===== config.mk =====
export PLATFORM = asap7
export DESIGN_NAME = deserializer
export DESIGN_NICKNAME = d
export VERILOG_FILES = /design/src/rtl/deserializer_pkg.sv /design/src/rtl/deserializer_bit_counter.sv /design/src/rtl/deserializer.sv
export SDC_FILE = /design/constraint.sdc
export NUM_CORES = 1
export LEC_CHECK = 0
export BUFFER_PORTS_ARGS = -buffer_cell BUFx4_ASAP7_75t_R
export CAP_MARGIN = 15
export CELL_PAD_IN_SITES_DETAIL_PLACEMENT = 1
export CELL_PAD_IN_SITES_GLOBAL_PLACEMENT = 2
export CORE_ASPECT_RATIO = 0.5
export CORE_MARGIN = 1
export CORE_UTILIZATION = 40
export CORNER = BC
export CTS_BUF_LIST = BUFx4_ASAP7_75t_R BUFx8_ASAP7_75t_R BUFx16f_ASAP7_75t_R
export DETAILED_ROUTE_END_ITERATION = 10
export GPL_ROUTABILITY_DRIVEN = 0
export PLACE_DENSITY_LB_ADDON = 0.1
export SLEW_MARGIN = 40
export SYNTH_ARGS = -nofsm -noshare
export SYNTH_HDL_FRONTEND = slang
export SYNTH_SLANG_ARGS = --single-unit

===== constraint.sdc =====
# times in ps, capacitances in fF
create_clock -name clk -period 410 [get_ports clk]
set_input_delay 102.5 -clock clk [delete_from_list [all_inputs] [get_ports clk]]
set_output_delay 102.5 -clock clk [all_outputs]
set_load 2 [all_outputs]

===== src/rtl/deserializer_pkg.sv =====
// Shared definitions for the serial link blocks (deserializer, serializer).
package deserializer_pkg;

    localparam int unsigned MSG_SIZE_DEFAULT = 64;

    // Counter wide enough to hold 0..msg_size inclusive.
    function automatic int unsigned counter_width(input int unsigned msg_size);
        return $clog2(msg_size) + 1;
    endfunction

    typedef enum logic [1:0] {
        IDLE  = 2'd0,
        SHIFT = 2'd1,
        FULL  = 2'd2
    } state_t;

endpackage


===== src/rtl/deserializer_bit_counter.sv =====
// Saturating up-counter with synchronous clear and load-one; clear wins over load, load over increment.
module bit_counter #(
    parameter int unsigned WIDTH = 7,
    parameter int unsigned MAX   = 64
) (
    input  logic             clk,
    input  logic             rst_n,
    input  logic             clear,
    input  logic             load_one,
    input  logic             inc,
    output logic [WIDTH-1:0] count
);

    localparam logic [WIDTH-1:0] MAX_C = WIDTH'(MAX);

    always_ff @(posedge clk or negedge rst_n) begin
        if (!rst_n) begin
            count <= '0;
        end else if (clear) begin
            count <= '0;
        end else if (load_one) begin
            count <= WIDTH'(1);
        end else if (inc && (count != MAX_C)) begin
            count <= count + WIDTH'(1);
        end
    end

endmodule


===== src/rtl/deserializer.sv =====
// MSB-first serial-to-parallel receiver with valid/ack handshake and sticky overrun flag.
module deserializer
    import deserializer_pkg::*;
#(
    parameter int unsigned MSG_SIZE = MSG_SIZE_DEFAULT
) (
    input  logic                                 clk,
    input  logic                                 rst_n,
    input  logic                                 ena,
    input  logic                                 iData_in,
    input  logic                                 iData_flag,
    input  logic                                 iAck,
    input  logic                                 iClear,
    output logic [MSG_SIZE-1:0]                  oData_out,
    output logic [counter_width(MSG_SIZE)-1:0]   oCounter,
    output logic                                 oValid,
    output logic                                 oOverrun
);

    localparam int unsigned       CW   = counter_width(MSG_SIZE);
    localparam logic [CW-1:0]     LAST = CW'(MSG_SIZE - 1);

    state_t              state;
    // Only MSG_SIZE-1 bits are stored; the final bit goes straight into oData_out.
    logic [MSG_SIZE-2:0] shift_reg;
    logic [MSG_SIZE-1:0] next_word;
    logic                take_bit;
    logic                cnt_clear;
    logic                cnt_load_one;
    logic                cnt_inc;

    assign next_word = {shift_reg, iData_in};
    assign take_bit  = ena && iData_flag;

    always_comb begin
        cnt_clear    = 1'b0;
        cnt_load_one = 1'b0;
        cnt_inc      = 1'b0;
        if (ena) begin
            if (iClear) begin
                cnt_clear = 1'b1;
            end else begin
                unique case (state)
                    IDLE:    cnt_load_one = iData_flag;
                    SHIFT:   cnt_inc      = iData_flag;
                    FULL: begin
                        cnt_load_one = iAck && iData_flag;
                        cnt_clear    = iAck && !iData_flag;
                    end
                    default: cnt_clear = 1'b1;
                endcase
            end
        end
    end

    bit_counter #(
        .WIDTH (CW),
        .MAX   (MSG_SIZE)
    ) u_bit_counter (
        .clk      (clk),
        .rst_n    (rst_n),
        .clear    (cnt_clear),
        .load_one (cnt_load_one),
        .inc      (cnt_inc),
        .count    (oCounter)
    );

    always_ff @(posedge clk or negedge rst_n) begin
        if (!rst_n) begin
            state     <= IDLE;
            shift_reg <= '0;
            oData_out <= '0;
            oValid    <= 1'b0;
            oOverrun  <= 1'b0;
        end else if (ena) begin
            if (iClear) begin
                state     <= IDLE;
                shift_reg <= '0;
                oValid    <= 1'b0;
                oOverrun  <= 1'b0;
            end else begin
                unique case (state)
                    IDLE: begin
                        if (take_bit) begin
                            shift_reg <= next_word[MSG_SIZE-2:0];
                            state     <= SHIFT;
                        end
                    end
                    SHIFT: begin
                        if (take_bit) begin
                            shift_reg <= next_word[MSG_SIZE-2:0];
                            if (oCounter == LAST) begin
                                oData_out <= next_word;
                                oValid    <= 1'b1;
                                state     <= FULL;
                            end
                        end
                    end
                    FULL: begin
                        if (iAck) begin
                            oValid <= 1'b0;
                            if (take_bit) begin
                                shift_reg <= next_word[MSG_SIZE-2:0];
                                state     <= SHIFT;
                            end else begin
                                state <= IDLE;
                            end
                        end else if (take_bit) begin
                            oOverrun <= 1'b1;
                        end
                    end
                    default: state <= IDLE;
                endcase
            end
        end
    end

endmodule


**Word-level counts from Yosys, hierarchy flattened**

Cells that the tools add are included.

- Output and inout bits: 73
- Bits in latches: 0
- Memories kept: 0
- Memory bits (writable): 0
- ROM bits: 0
- Register bits after elaboration: 138
- Word-level logic and storage cells: 66

- Bitwise gates (word level): 1
- $lt $le $gt $ge: 0
- Shifts and indexed selects: 0
- Divide/modulo/power cells: 0
- $mul: 0
- Add/subtract/negate cells: 1
- Muxes and demuxes: 32
- Eq/ne operators: 9
- Reduce and logical (&&, ||, !) cells: 17

Operator list:

| cell | number |
|---|---|
| $mux W63 | 3 |
| $pmux W63 S2 | 1 |
| $mux W7 | 3 |
| $mux W1 | 16 |
| $reduce_and A5 Y1 | 3 |
| $ne A3 B3 Y1 const B | 4 |
| $mux W2 | 5 |
| $reduce_bool A3 Y1 | 3 |
| $add A7 B1 Y7 const B | 1 |
| $eq A7 B6 Y1 const B | 1 |
| $ne A7 B7 Y1 const B | 1 |
| $pmux W1 S2 | 3 |
| $pmux W2 S3 | 1 |
| $logic_and A1 B1 Y1 | 4 |
| $reduce_and A4 Y1 | 1 |
| $reduce_bool A2 Y1 | 2 |
| $reduce_and A3 Y1 | 1 |
| $eq A2 B1 Y1 const B | 1 |
| $eq A2 B2 Y1 const B | 1 |
| $logic_not A2 Y1 | 1 |
| $ne A2 B1 Y1 const B | 1 |
| $reduce_or A2 Y1 | 1 |
| $logic_not A1 Y1 | 1 |
| $not A1 Y1 | 1 |

**Logic depth before layout (Yosys ltp)**

Gate-level depths: netlist of run 1.

- Depth in word-level cells: 8
- Gate-level depth with buffers: 9
- Gate-level depth less buffers: 5

**Cells and area by module**

A second synthesis of run 1 with hierarchy kept.

- Cells, all modules: 579
- Area total of the unflattened synthesis: 94.347 um2

Modules (own cells, without submodules):

| module | times used | area an instance (um2) | cells each | sequential area each (um2) |
|---|---|---|---|---|
| deserializer | 1 | 88.763 | 539 | 49.659 |
| bit_counter | 1 | 5.584 | 40 | 2.654 |

**Worst setup path before layout of run 1**

Ideal clock, no wire load.

- Path type: input-to-reg
- Start: input port iClear
- End: register oData_out[34]
- Data arrival time: 241.8 ps
- Data required time: 395.3 ps
- Setup slack: 153.5 ps
- Stages on the path: 8
- Library setup time: 14.7 ps
- Path through: BUFx4f -> INVx1 -> AND5x1 -> AND3x1 -> BUFx3 -> BUFx12f -> BUFx6f -> OA21x2

- Longest elaborated chain between the ends: 2

Ends and longest elaborated chain:

| element | RTL line | source |
|---|---|---|
| start, declared | deserializer.sv:13 | `input logic iClear,` |
| $not A1 Y1 (no source line) | -- |  |
| $reduce_and A5 Y1 (no source line) | -- |  |
| end signal, assigned | deserializer.sv:93 | `oData_out <= next_word;` |
| end, declared | deserializer.sv:14 | `output logic [MSG_SIZE-1:0] oData_out,` |

No other way between the ends.
A chain may end at the register's enable or synchronous reset.

**Final worst setup path of run 1**

- Start: register u_bit_counter.count[0]
- End: output port oCounter[0]

RTL lines:

| element | RTL line | source |
|---|---|---|
| start, declared | deserializer_bit_counter.sv:11 | `output logic [WIDTH-1:0] count` |
| start signal, assigned | deserializer_bit_counter.sv:24 | `count <= count + WIDTH'(1);` |
| end, declared | deserializer.sv:15 | `output logic [counter_width(MSG_SIZE)-1:0] oCounter,` |

No word-level cell between the ends.

==> impl_metrics.tcl, run 1 <==
set metrics [dict create \
    synth_top_cell_area_share_pct 57.5 \
    fp.dieW_um 23.3 \
    cts_max_path_buffers 2 \
    ys_seq_elements 138 \
    num_io_pins 80 \
    numClockSinks 138 \
    htreeDepth 4 \
    critical_path_peak_fanout 8 \
    wl_mm 1.64 \
    drt_iter0_drc 124 \
    cp-end-kind "output pin" \
    final.setup_skew_ps 5.43 \
    preCtsSetupSlack_ps 114 \
    ys_warn_count 1 \
    arrival_ps 158 \
    ctsHoldBuffers 0 \
    postCtsSetupBuffers 0 \
    wl_m3_um 773 \
    io_buffers 79 \
    netlist_area_sq_um 90.9 \
    max_freq_mhz 3840 \
    async_flop_share_pct 100 \
    startpoint_type "flop" \
    final_cells 868 \
    grt_max_degree 98 \
    path_clk_slew_ps 9 \
    cts_buffers 17 \
    crit_type "flop to output pin" \
    netlist_instances 569 \
    diodes 0 \
    syn_to_final_growth_pct 23.1 \
    drtAntennaViolNets 0 \
    synth.area.top_cells "DFFASRHQNx1, OAI21x1, OA21x2" \
    rr_worst_depth 5 \
    p_clk_share_pct 63.6 \
    power_switching_mw 0.312 \
    intPower_mw 0.804 \
    dp_hpwl_mm 1.07 \
    finalHoldViolations 0 \
    tns_ps 0 \
    initial_core_util_pct 40.6 \
    place_inst 836 \
    drc 0 \
    cts-root-buf "BUFx8" \
    p_leak_nw 59.8 \
    clock_latency_ps 59 \
    cp_cell_sequence "INVx1 -> BUFx4" \
    combinationalPowerShare_pct 8.9 \
    grt_pass1_wl_mm 2.75 \
    power.density_mw_per_mm2 9970 \
    wl_m2_um 694 \
    status "completed" \
    period_share_pct 63.6 \
    first_pass_iters 2 \
    drive_above_1_share_pct 26.6 \
    n_fill_cell 1436 \
    cp_slowest_cell "DFFASRHQNx1" \
    largest_register_ffs 64 \
    switching_share_pct 27.9 \
    critPathMaxStageDelay_ps 61 \
    synth.top_cells.by_count "DFFASRHQNx1, INVx1, OA21x2" \
    grt_pass1_vias 5535 \
    synth_most_common_cell "DFFASRHQNx1" \
    setup-violations-final 0 \
    synth_top_area_cell "DFFASRHQNx1" \
    fin_ws_ps 149 \
    die_h_um 12.7 \
    synth-main-ff-cell "DFFASRHQNx1" \
    ys_seq_area_share_pct 57.5 \
    crit_required_ps 308 \
    synth_area_per_cell_sq_um 0.160 \
    core-area_sq_um 224 \
    synthDistinctLibCells 29 \
    sequentialPowerShare_pct 27.6 \
    wl_m4_um 127 \
    die_area_sq_um 295 \
    tightest_slew_ps 232 \
    rsz0062_at_grt "false" \
    slew_headroom_pct 27.6 \
    nets 784 \
    vias 5728 \
    holdWs_ps 39.9 \
    hold-path-cell-count 1 \
    routedWlPerCell_um 1.89 \
    drv_slew 0 \
    min_period_ps 261 \
    via_per_inst 6.60 \
    maxCapViolCount 0 \
    fp-row-count 39 \
    cts_resized 0 \
    min_path_type "flop to flop" \
    worst_ir_drop_vdd_mv 4.98 \
    cts_tree "built" \
    grt_remaining_overflow 0 \
    track_usage_pct 7.22 \
]
power by group through the flow:
stage | sequential [mW] | clock, mW | combinational [mW]
after floorplan | 0.309 | 0 | 0.0848
after global placement | 0.313 | 0 | 0.0990
after detailed placement | 0.313 | 0 | 0.0992
after CTS | 0.307 | 0.718 | 0.0993
after global routing | 0.308 | 0.737 | 0.105
final | 0.307 | 0.710 | 0.0989
placed cells by master (no fill, tap or decap), types with 2 or more instances in the layout:
cell | netlist | layout
AND4x1 | 3 | 3
BUFx4 | 0 | 80
AOI21x1 | 2 | 2
DFFASRHQNx1 | 138 | 138
OAI21x1 | 63 | 63
BUFx16f | 0 | 16
XNOR2x2 | 3 | 3
AND3x1 | 6 | 5
OR4x1 | 5 | 5
AND2x2 | 9 | 9
BUFx8 | 0 | 10
OA21x2 | 69 | 69
NAND2x1 | 66 | 66
AO21x1 | 11 | 11
TIEHIx1 | 1 | 138
OR3x1 | 67 | 67
INVx2 | 1 | 4
BUFx3 | 5 | 5
INVx1 | 78 | 78
BUFx6f | 9 | 6
cells by family (layout without fill, tap and decap cells):
group / Yosys count / after routing / synth area share [%]
AO/OA/AOI/OAI: 149 / 149 / 17.8
flip-flops: 138 / 138 / 57.5
other: 1 / 138 / 0.0481
XOR/XNOR: 3 / 3 / 0.529
AND/OR/NAND/NOR: 161 / 161 / 15.8
buffers and inverters: 117 / 201 / 8.34
per-stage QoR:
step                      area [sq um]  utilization (%)  power [mW]
after floorplan                   96.9                -       0.393
after global placement             105             46.7       0.412
after detailed placement           105             46.7       0.412
after CTS                          112             49.9        1.13
after global routing               112             49.9        1.15
final                              112             49.9        1.12
final timing paths:
path,from,endpoint,slack [ps]
worst max register to register,state[0],oData_out[37],151
worst min register to register,shift_reg[62],shift_reg[62],40
worst min-delay path,shift_reg[62],shift_reg[62],40
min in group asynchronous,rst_n,oData_out[31],49
max in group asynchronous,rst_n,oData_out[58],255
worst max-delay path,u_bit_counter.count[0],oCounter[0],149
metal layers:
metal	vias up	GRT usage [%]	part of all wire, %
M7	-	0	0
M6	0	0	0
M5	0	2.04	2.9
M3	226	13.5	47
M1	2126	-	-
M2	3302	17.2	42
M4	74	3.03	7.7
worst max-delay path: cells and delay by family (launching register included):
kind / cells / cell delay, ps
buffers and inverters: 2 / 38
DFF: 1 / 61
final cells by class:
class	instances	area [sq um]	area share (%)
sequential	138	52.3	46.7
inverter	79	3.47	3.10
clock buffer	27	6.98	6.24
multi-input combinational	313	31.1	27.8
tie	138	6.04	5.39
timing repair buffer	90	9.37	8.38
tap	78	2.27	2.03
clock inverter	5	0.350	0.313
No activity file was read; power rests on OpenSTA's default activity.
==> run 2: changes to the inputs <==
==> constraint.sdc (replaced) <==
# times in ps, capacitances in fF
create_clock -name clk -period 240 [get_ports clk]
set_input_delay 60 -clock clk [delete_from_list [all_inputs] [get_ports clk]]
set_output_delay 60 -clock clk [all_outputs]
set_load 2 [all_outputs]
==> impl_metrics.tcl, run 2 (same netlist as run 1, synthesis figures left out) <==
set metrics [dict create \
    final_cells 878 \
    final.setup_skew_ps 6.64 \
    drc 0 \
    numClockSinks 138 \
    cts_buffers 17 \
    num_io_pins 80 \
    drt_iter0_drc 112 \
    n_fill_cell 1449 \
    first_pass_iters 2 \
    max_freq_mhz 4620 \
    holdWs_ps 8.20 \
    tightest_slew_ps 131 \
    min_period_ps 216 \
    crit_end "oData_out[36]" \
    vias 5809 \
    power_mw 1.86 \
    die_area_sq_um 295 \
    clock_latency_ps 60 \
    largest_register_ffs 64 \
    final_cell_mix "DFFASRHQNx1, TIEHIx1, BUFx4" \
    path_clk_slew_ps 10 \
    cts_tree "built" \
    place_inst 847 \
    maxCapViolCount 0 \
    drv_slew 0 \
    r2r-start "u_bit_counter.count[3]" \
    fp.dieW_um 23.3 \
    nets 795 \
    grt_pass1_vias 5656 \
    initial_core_util_pct 40.6 \
    htreeDepth 4 \
    cts_max_path_buffers 2 \
    cts-root-buf "BUFx8" \
    arrival_ps 258 \
    ctsHoldBuffers 0 \
    grt_remaining_overflow 0 \
    period_share_pct 90.2 \
    final_area_sq_um 113 \
    diodes 0 \
    tns_ps 0 \
    core-area_sq_um 224 \
    die_h_um 12.7 \
    fp-row-count 39 \
    via_per_inst 6.62 \
    r2r-end "oData_out[36]" \
    track_usage_pct 7.53 \
    p_leak_nw 60.9 \
    drive_above_1_share_pct 27.5 \
    status "completed" \
    worst_ir_drop_vdd_mv 7.52 \
    rr_worst_depth 5 \
    wl_mm 1.72 \
    crit_start "u_bit_counter.count[3]" \
    crit_required_ps 282 \
    io_buffers 79 \
    critical_path_peak_fanout 19 \
    drtAntennaViolNets 0 \
    syn_to_final_growth_pct 23.9 \
    crit_type "flop to flop" \
    placed_cell_area_sq_um 106 \
    setup-violations-final 0 \
    routedWlPerCell_um 1.96 \
    cts_resized 0 \
    postCtsSetupBuffers 0 \
    power.density_mw_per_mm2 16500 \
    grt_pass1_wl_mm 2.84 \
    grt_max_degree 69 \
    slew_headroom_pct 59.1 \
    reg2reg_slack_ps 24 \
    startpoint_type "flop" \
    rsz0062_at_grt "false" \
    dp_hpwl_mm 1.16 \
    finalHoldViolations 0 \
    min_path_type "input pin to async pin" \
    cp-end-kind "flop" \
]
-- run 2: worst min path at each step --
stage | to | startpoint | cells after the start | slack, ps
6_report | oData_out[32] | rst_n | 1 | 8
4_1_cts | oData_out[32] | rst_n | 1 | 6
2_1_floorplan | oValid | oValid | 1 | 38
3_3_place_gp | oValid | oValid | 1 | 39
3_5_place_dp | oValid | oValid | 1 | 39
5_1_grt | oData_out[32] | rst_n | 1 | 7
-- run 2: per-stage QoR --
step | util (%) | setup slack (ps)
floorplan | - | 26.0
detailed placement | 47.2 | 8.23
global placement | 47.2 | 10.6
finish | 50.3 | 23.5
CTS | 50.3 | 24.8
global route | 50.3 | 16.9
-- run 2: report_power, final --
group | switching (mW) | total [mW] | internal, mW
sequential | 0.0136 | 0.519 | 0.505
clock | 0.392 | 1.15 | 0.758
combinational | 0.128 | 0.188 | 0.0603
total | 0.533 | 1.86 | 1.32
-- run 2: layout make-up --
cell class | instances | area [sq um] | share of cell area [%]
inverter | 79 | 3.47 | 3.08
multi-input combinational | 313 | 31.1 | 27.6
timing repair buffer | 101 | 10.6 | 9.43
clock buffer | 24 | 6.39 | 5.67
tap | 78 | 2.27 | 2.02
tie | 138 | 6.04 | 5.36
clock inverter | 7 | 0.481 | 0.427
sequential | 138 | 52.3 | 46.4
-- run 2: metal layers --
| metal | global-route usage, % | vias up | routed length, um | share of wire [%] |
|---|---|---|---|---|
| M5 | 2.39 | 0 | 51 | 3.0 |
| M3 | 14.5 | 195 | 841 | 49 |
| M7 | 0 | - | 0 | 0 |
| M4 | 2.91 | 72 | 99 | 5.7 |
| M2 | 17.5 | 3395 | 729 | 42 |
| M6 | 0 | 0 | 0 | 0 |
| M1 | - | 2147 | - | - |
-- run 2: critical path, cell delays in order (launching register included) --
cell,delay (ps)
DFFASRHQNx1,50
OR4x1,38
NOR2x1,17
AND3x4,37
BUFx6f,26
OA21x2,20
==> run 3: changes to the inputs <==
--- a/config.mk
+++ b/config.mk
@@ -5,6 +5,7 @@
 export SDC_FILE = /design/constraint.sdc
 export NUM_CORES = 1
 export LEC_CHECK = 0
+export ABC_AREA = 1
 export BUFFER_PORTS_ARGS = -buffer_cell BUFx4_ASAP7_75t_R
 export CAP_MARGIN = 15
 export CELL_PAD_IN_SITES_DETAIL_PLACEMENT = 1
==> impl_metrics.tcl, run 3 <==
set metrics [dict create \
    ys_seq_area_share_pct 50.7 \
    die_h_um 13.4 \
    clock_latency_ps 61 \
    slew_headroom_pct 67.4 \
    crit_start "state[1]" \
    routedWlPerCell_um 1.70 \
    path_clk_slew_ps 10 \
    min_period_ps 228 \
    fin_ws_ps 11.7 \
    synth.area.top_cells "DFFASRHQNx1, NAND2x1, OAI21x1" \
    numClockSinks 138 \
    netlist_area_sq_um 103 \
    max_freq_mhz 4380 \
    synthDistinctLibCells 28 \
    cts-root-buf "BUFx8" \
    syn_to_final_growth_pct 20.5 \
    synth_top_cell_area_share_pct 50.7 \
    cp_cell_sequence "NOR2x1 -> AOI21x1 -> NAND2x2 -> BUFx24 -> NOR2x1 -> AO21x2" \
    drv_slew 0 \
    arrival_ps 271 \
    fp.dieW_um 24.7 \
    preCtsSetupSlack_ps 12.6 \
    cts_buffers 17 \
    first_pass_iters 3 \
    ctsHoldBuffers 0 \
    grt_pass1_vias 6104 \
    postCtsSetupBuffers 0 \
    crit_top_cell "NOR2x1" \
    status "completed" \
    ys_seq_elements 138 \
    io_buffers 79 \
    drc 0 \
    wl_m3_um 856 \
    crit_type "flop to flop" \
    r2r-start "state[1]" \
    cts_tree "built" \
    synth_most_common_cell "INVx1" \
    drt_iter0_drc 172 \
    wl_mm 1.76 \
    grt_remaining_overflow 0 \
    critical_path_peak_fanout 48 \
    grt_max_degree 49 \
    track_usage_pct 7.03 \
    netlist_instances 716 \
    synth_area_per_cell_sq_um 0.144 \
    grt_pass1_wl_mm 2.99 \
    via_per_inst 6.12 \
    routed.top_layer "M5" \
    cts_resized 0 \
    power.density_mw_per_mm2 16800 \
    p_leak_nw 72.5 \
    largest_register_ffs 64 \
    worst_ir_drop_vdd_mv 6.32 \
    crit_required_ps 283 \
    initial_core_util_pct 41.1 \
    rsz0062_at_grt "false" \
    diodes 0 \
    synth.top_cells.by_count "INVx1, DFFASRHQNx1, NAND2x1" \
    ys_warn_count 1 \
    final_cell_mix "INVx1, DFFASRHQNx1, TIEHIx1" \
    htreeDepth 4 \
    cp_slowest_cell "DFFASRHQNx1" \
    async_flop_share_pct 100 \
    synth_top_area_cell "DFFASRHQNx1" \
    wl_m4_um 76 \
    critPathMaxStageDelay_ps 64 \
    dp_hpwl_mm 1.25 \
    setup-violations-final 0 \
    vias 6312 \
    drtAntennaViolNets 0 \
    period_share_pct 95.1 \
    final.setup_skew_ps 6.98 \
    maxCapViolCount 0 \
    min_path_type "input pin to async pin" \
    nets 943 \
    synth-main-ff-cell "DFFASRHQNx1" \
    cp-end-kind "flop" \
    wl_m2_um 766 \
    die_area_sq_um 330 \
    tightest_slew_ps 104 \
    num_io_pins 80 \
    core-area_sq_um 251 \
    tns_ps 0 \
    cts_max_path_buffers 2 \
    fp-row-count 41 \
    drive_above_1_share_pct 21.1 \
    final_common_cell "INVx1" \
    finalHoldViolations 0 \
    startpoint_type "flop" \
]
## run 3: changes by cell type after synthesis, sizes merged, moves of 9 or more
cell   previous run  this run
INV              79       149
OR3              67         1
AOI21             2        11
NAND2            67       145
OAI21            63        73
AO21             11        64
NOR2              1        82
OA21             69         0
## run 3: path summary, 6_finish.rpt
path,end,slack [ps],depth (start not counted)
worst max register to register,shift_reg[25],12,6
worst max-delay path,shift_reg[25],12,6
min in group clk,oOverrun,13,2
worst min-delay path,oData_out[49],11,1
worst min register to register,oData_out[35],38,1
max in group asynchronous,oData_out[35],163,2
## run 3: per-stage QoR
stage / area, sq um / utilization, % / total power, mW / hold WS [ps] / std cells
2_1_floorplan: 109 / - / 0.882 / 36.8 / 853
3_3_place_gp: 118 / 46.9 / 0.956 / 38.0 / 999
3_5_place_dp: 118 / 46.9 / 0.958 / 38.2 / 999
4_1_cts: 124 / 49.6 / 2.11 / 10.1 / 1031
5_1_grt: 124 / 49.6 / 2.15 / 9.14 / 1031
6_report: 124 / 49.6 / 2.09 / 11.4 / 1031
## run 3: critical path, delay by kind of cell (launching register included)
| kind | cells | cell delay (ps) |
|---|---|---|
| flip-flops | 1 | 64 |
| buffers and inverters | 1 | 25 |
| AND/OR/NAND/NOR | 3 | 56 |
| AO/OA/AOI/OAI | 2 | 40 |
## run 3: cell type report
cell class / count / area (sq um)
inverter: 149 / 6.59
tie: 138 / 6.04
sequential: 138 / 52.3
clock inverter: 11 / 0.816
fill: 1661 / 127
timing repair buffer: 99 / 10.9
clock buffer: 21 / 6.01
multi-input combinational: 393 / 39.4
tap: 82 / 2.39
## run 3: per-layer routing
metal / global-route usage (%) / up-vias
M1: - / 2437
M2: 16.5 / 3637
M3: 13.4 / 161
M4: 2.28 / 77
M5: 2.58 / 0
M6: 0 / 0
M7: 0 / -
## run 3: cell families after synthesis
group / after synthesis / share of synthesized area [%]
AND/OR/NAND/NOR: 243 / 22.4
buffers and inverters: 184 / 11.2
AO/OA/AOI/OAI: 150 / 15.8
flip-flops: 138 / 50.7
other: 1 / 0.0424
## run 3: where the power goes
| part | internal (mW) | switching [mW] | total [mW] |
|---|---|---|---|
| registers | 0.651 | 0.0273 | 0.678 |
| clock network | 0.729 | 0.415 | 1.14 |
| logic | 0.0943 | 0.171 | 0.266 |
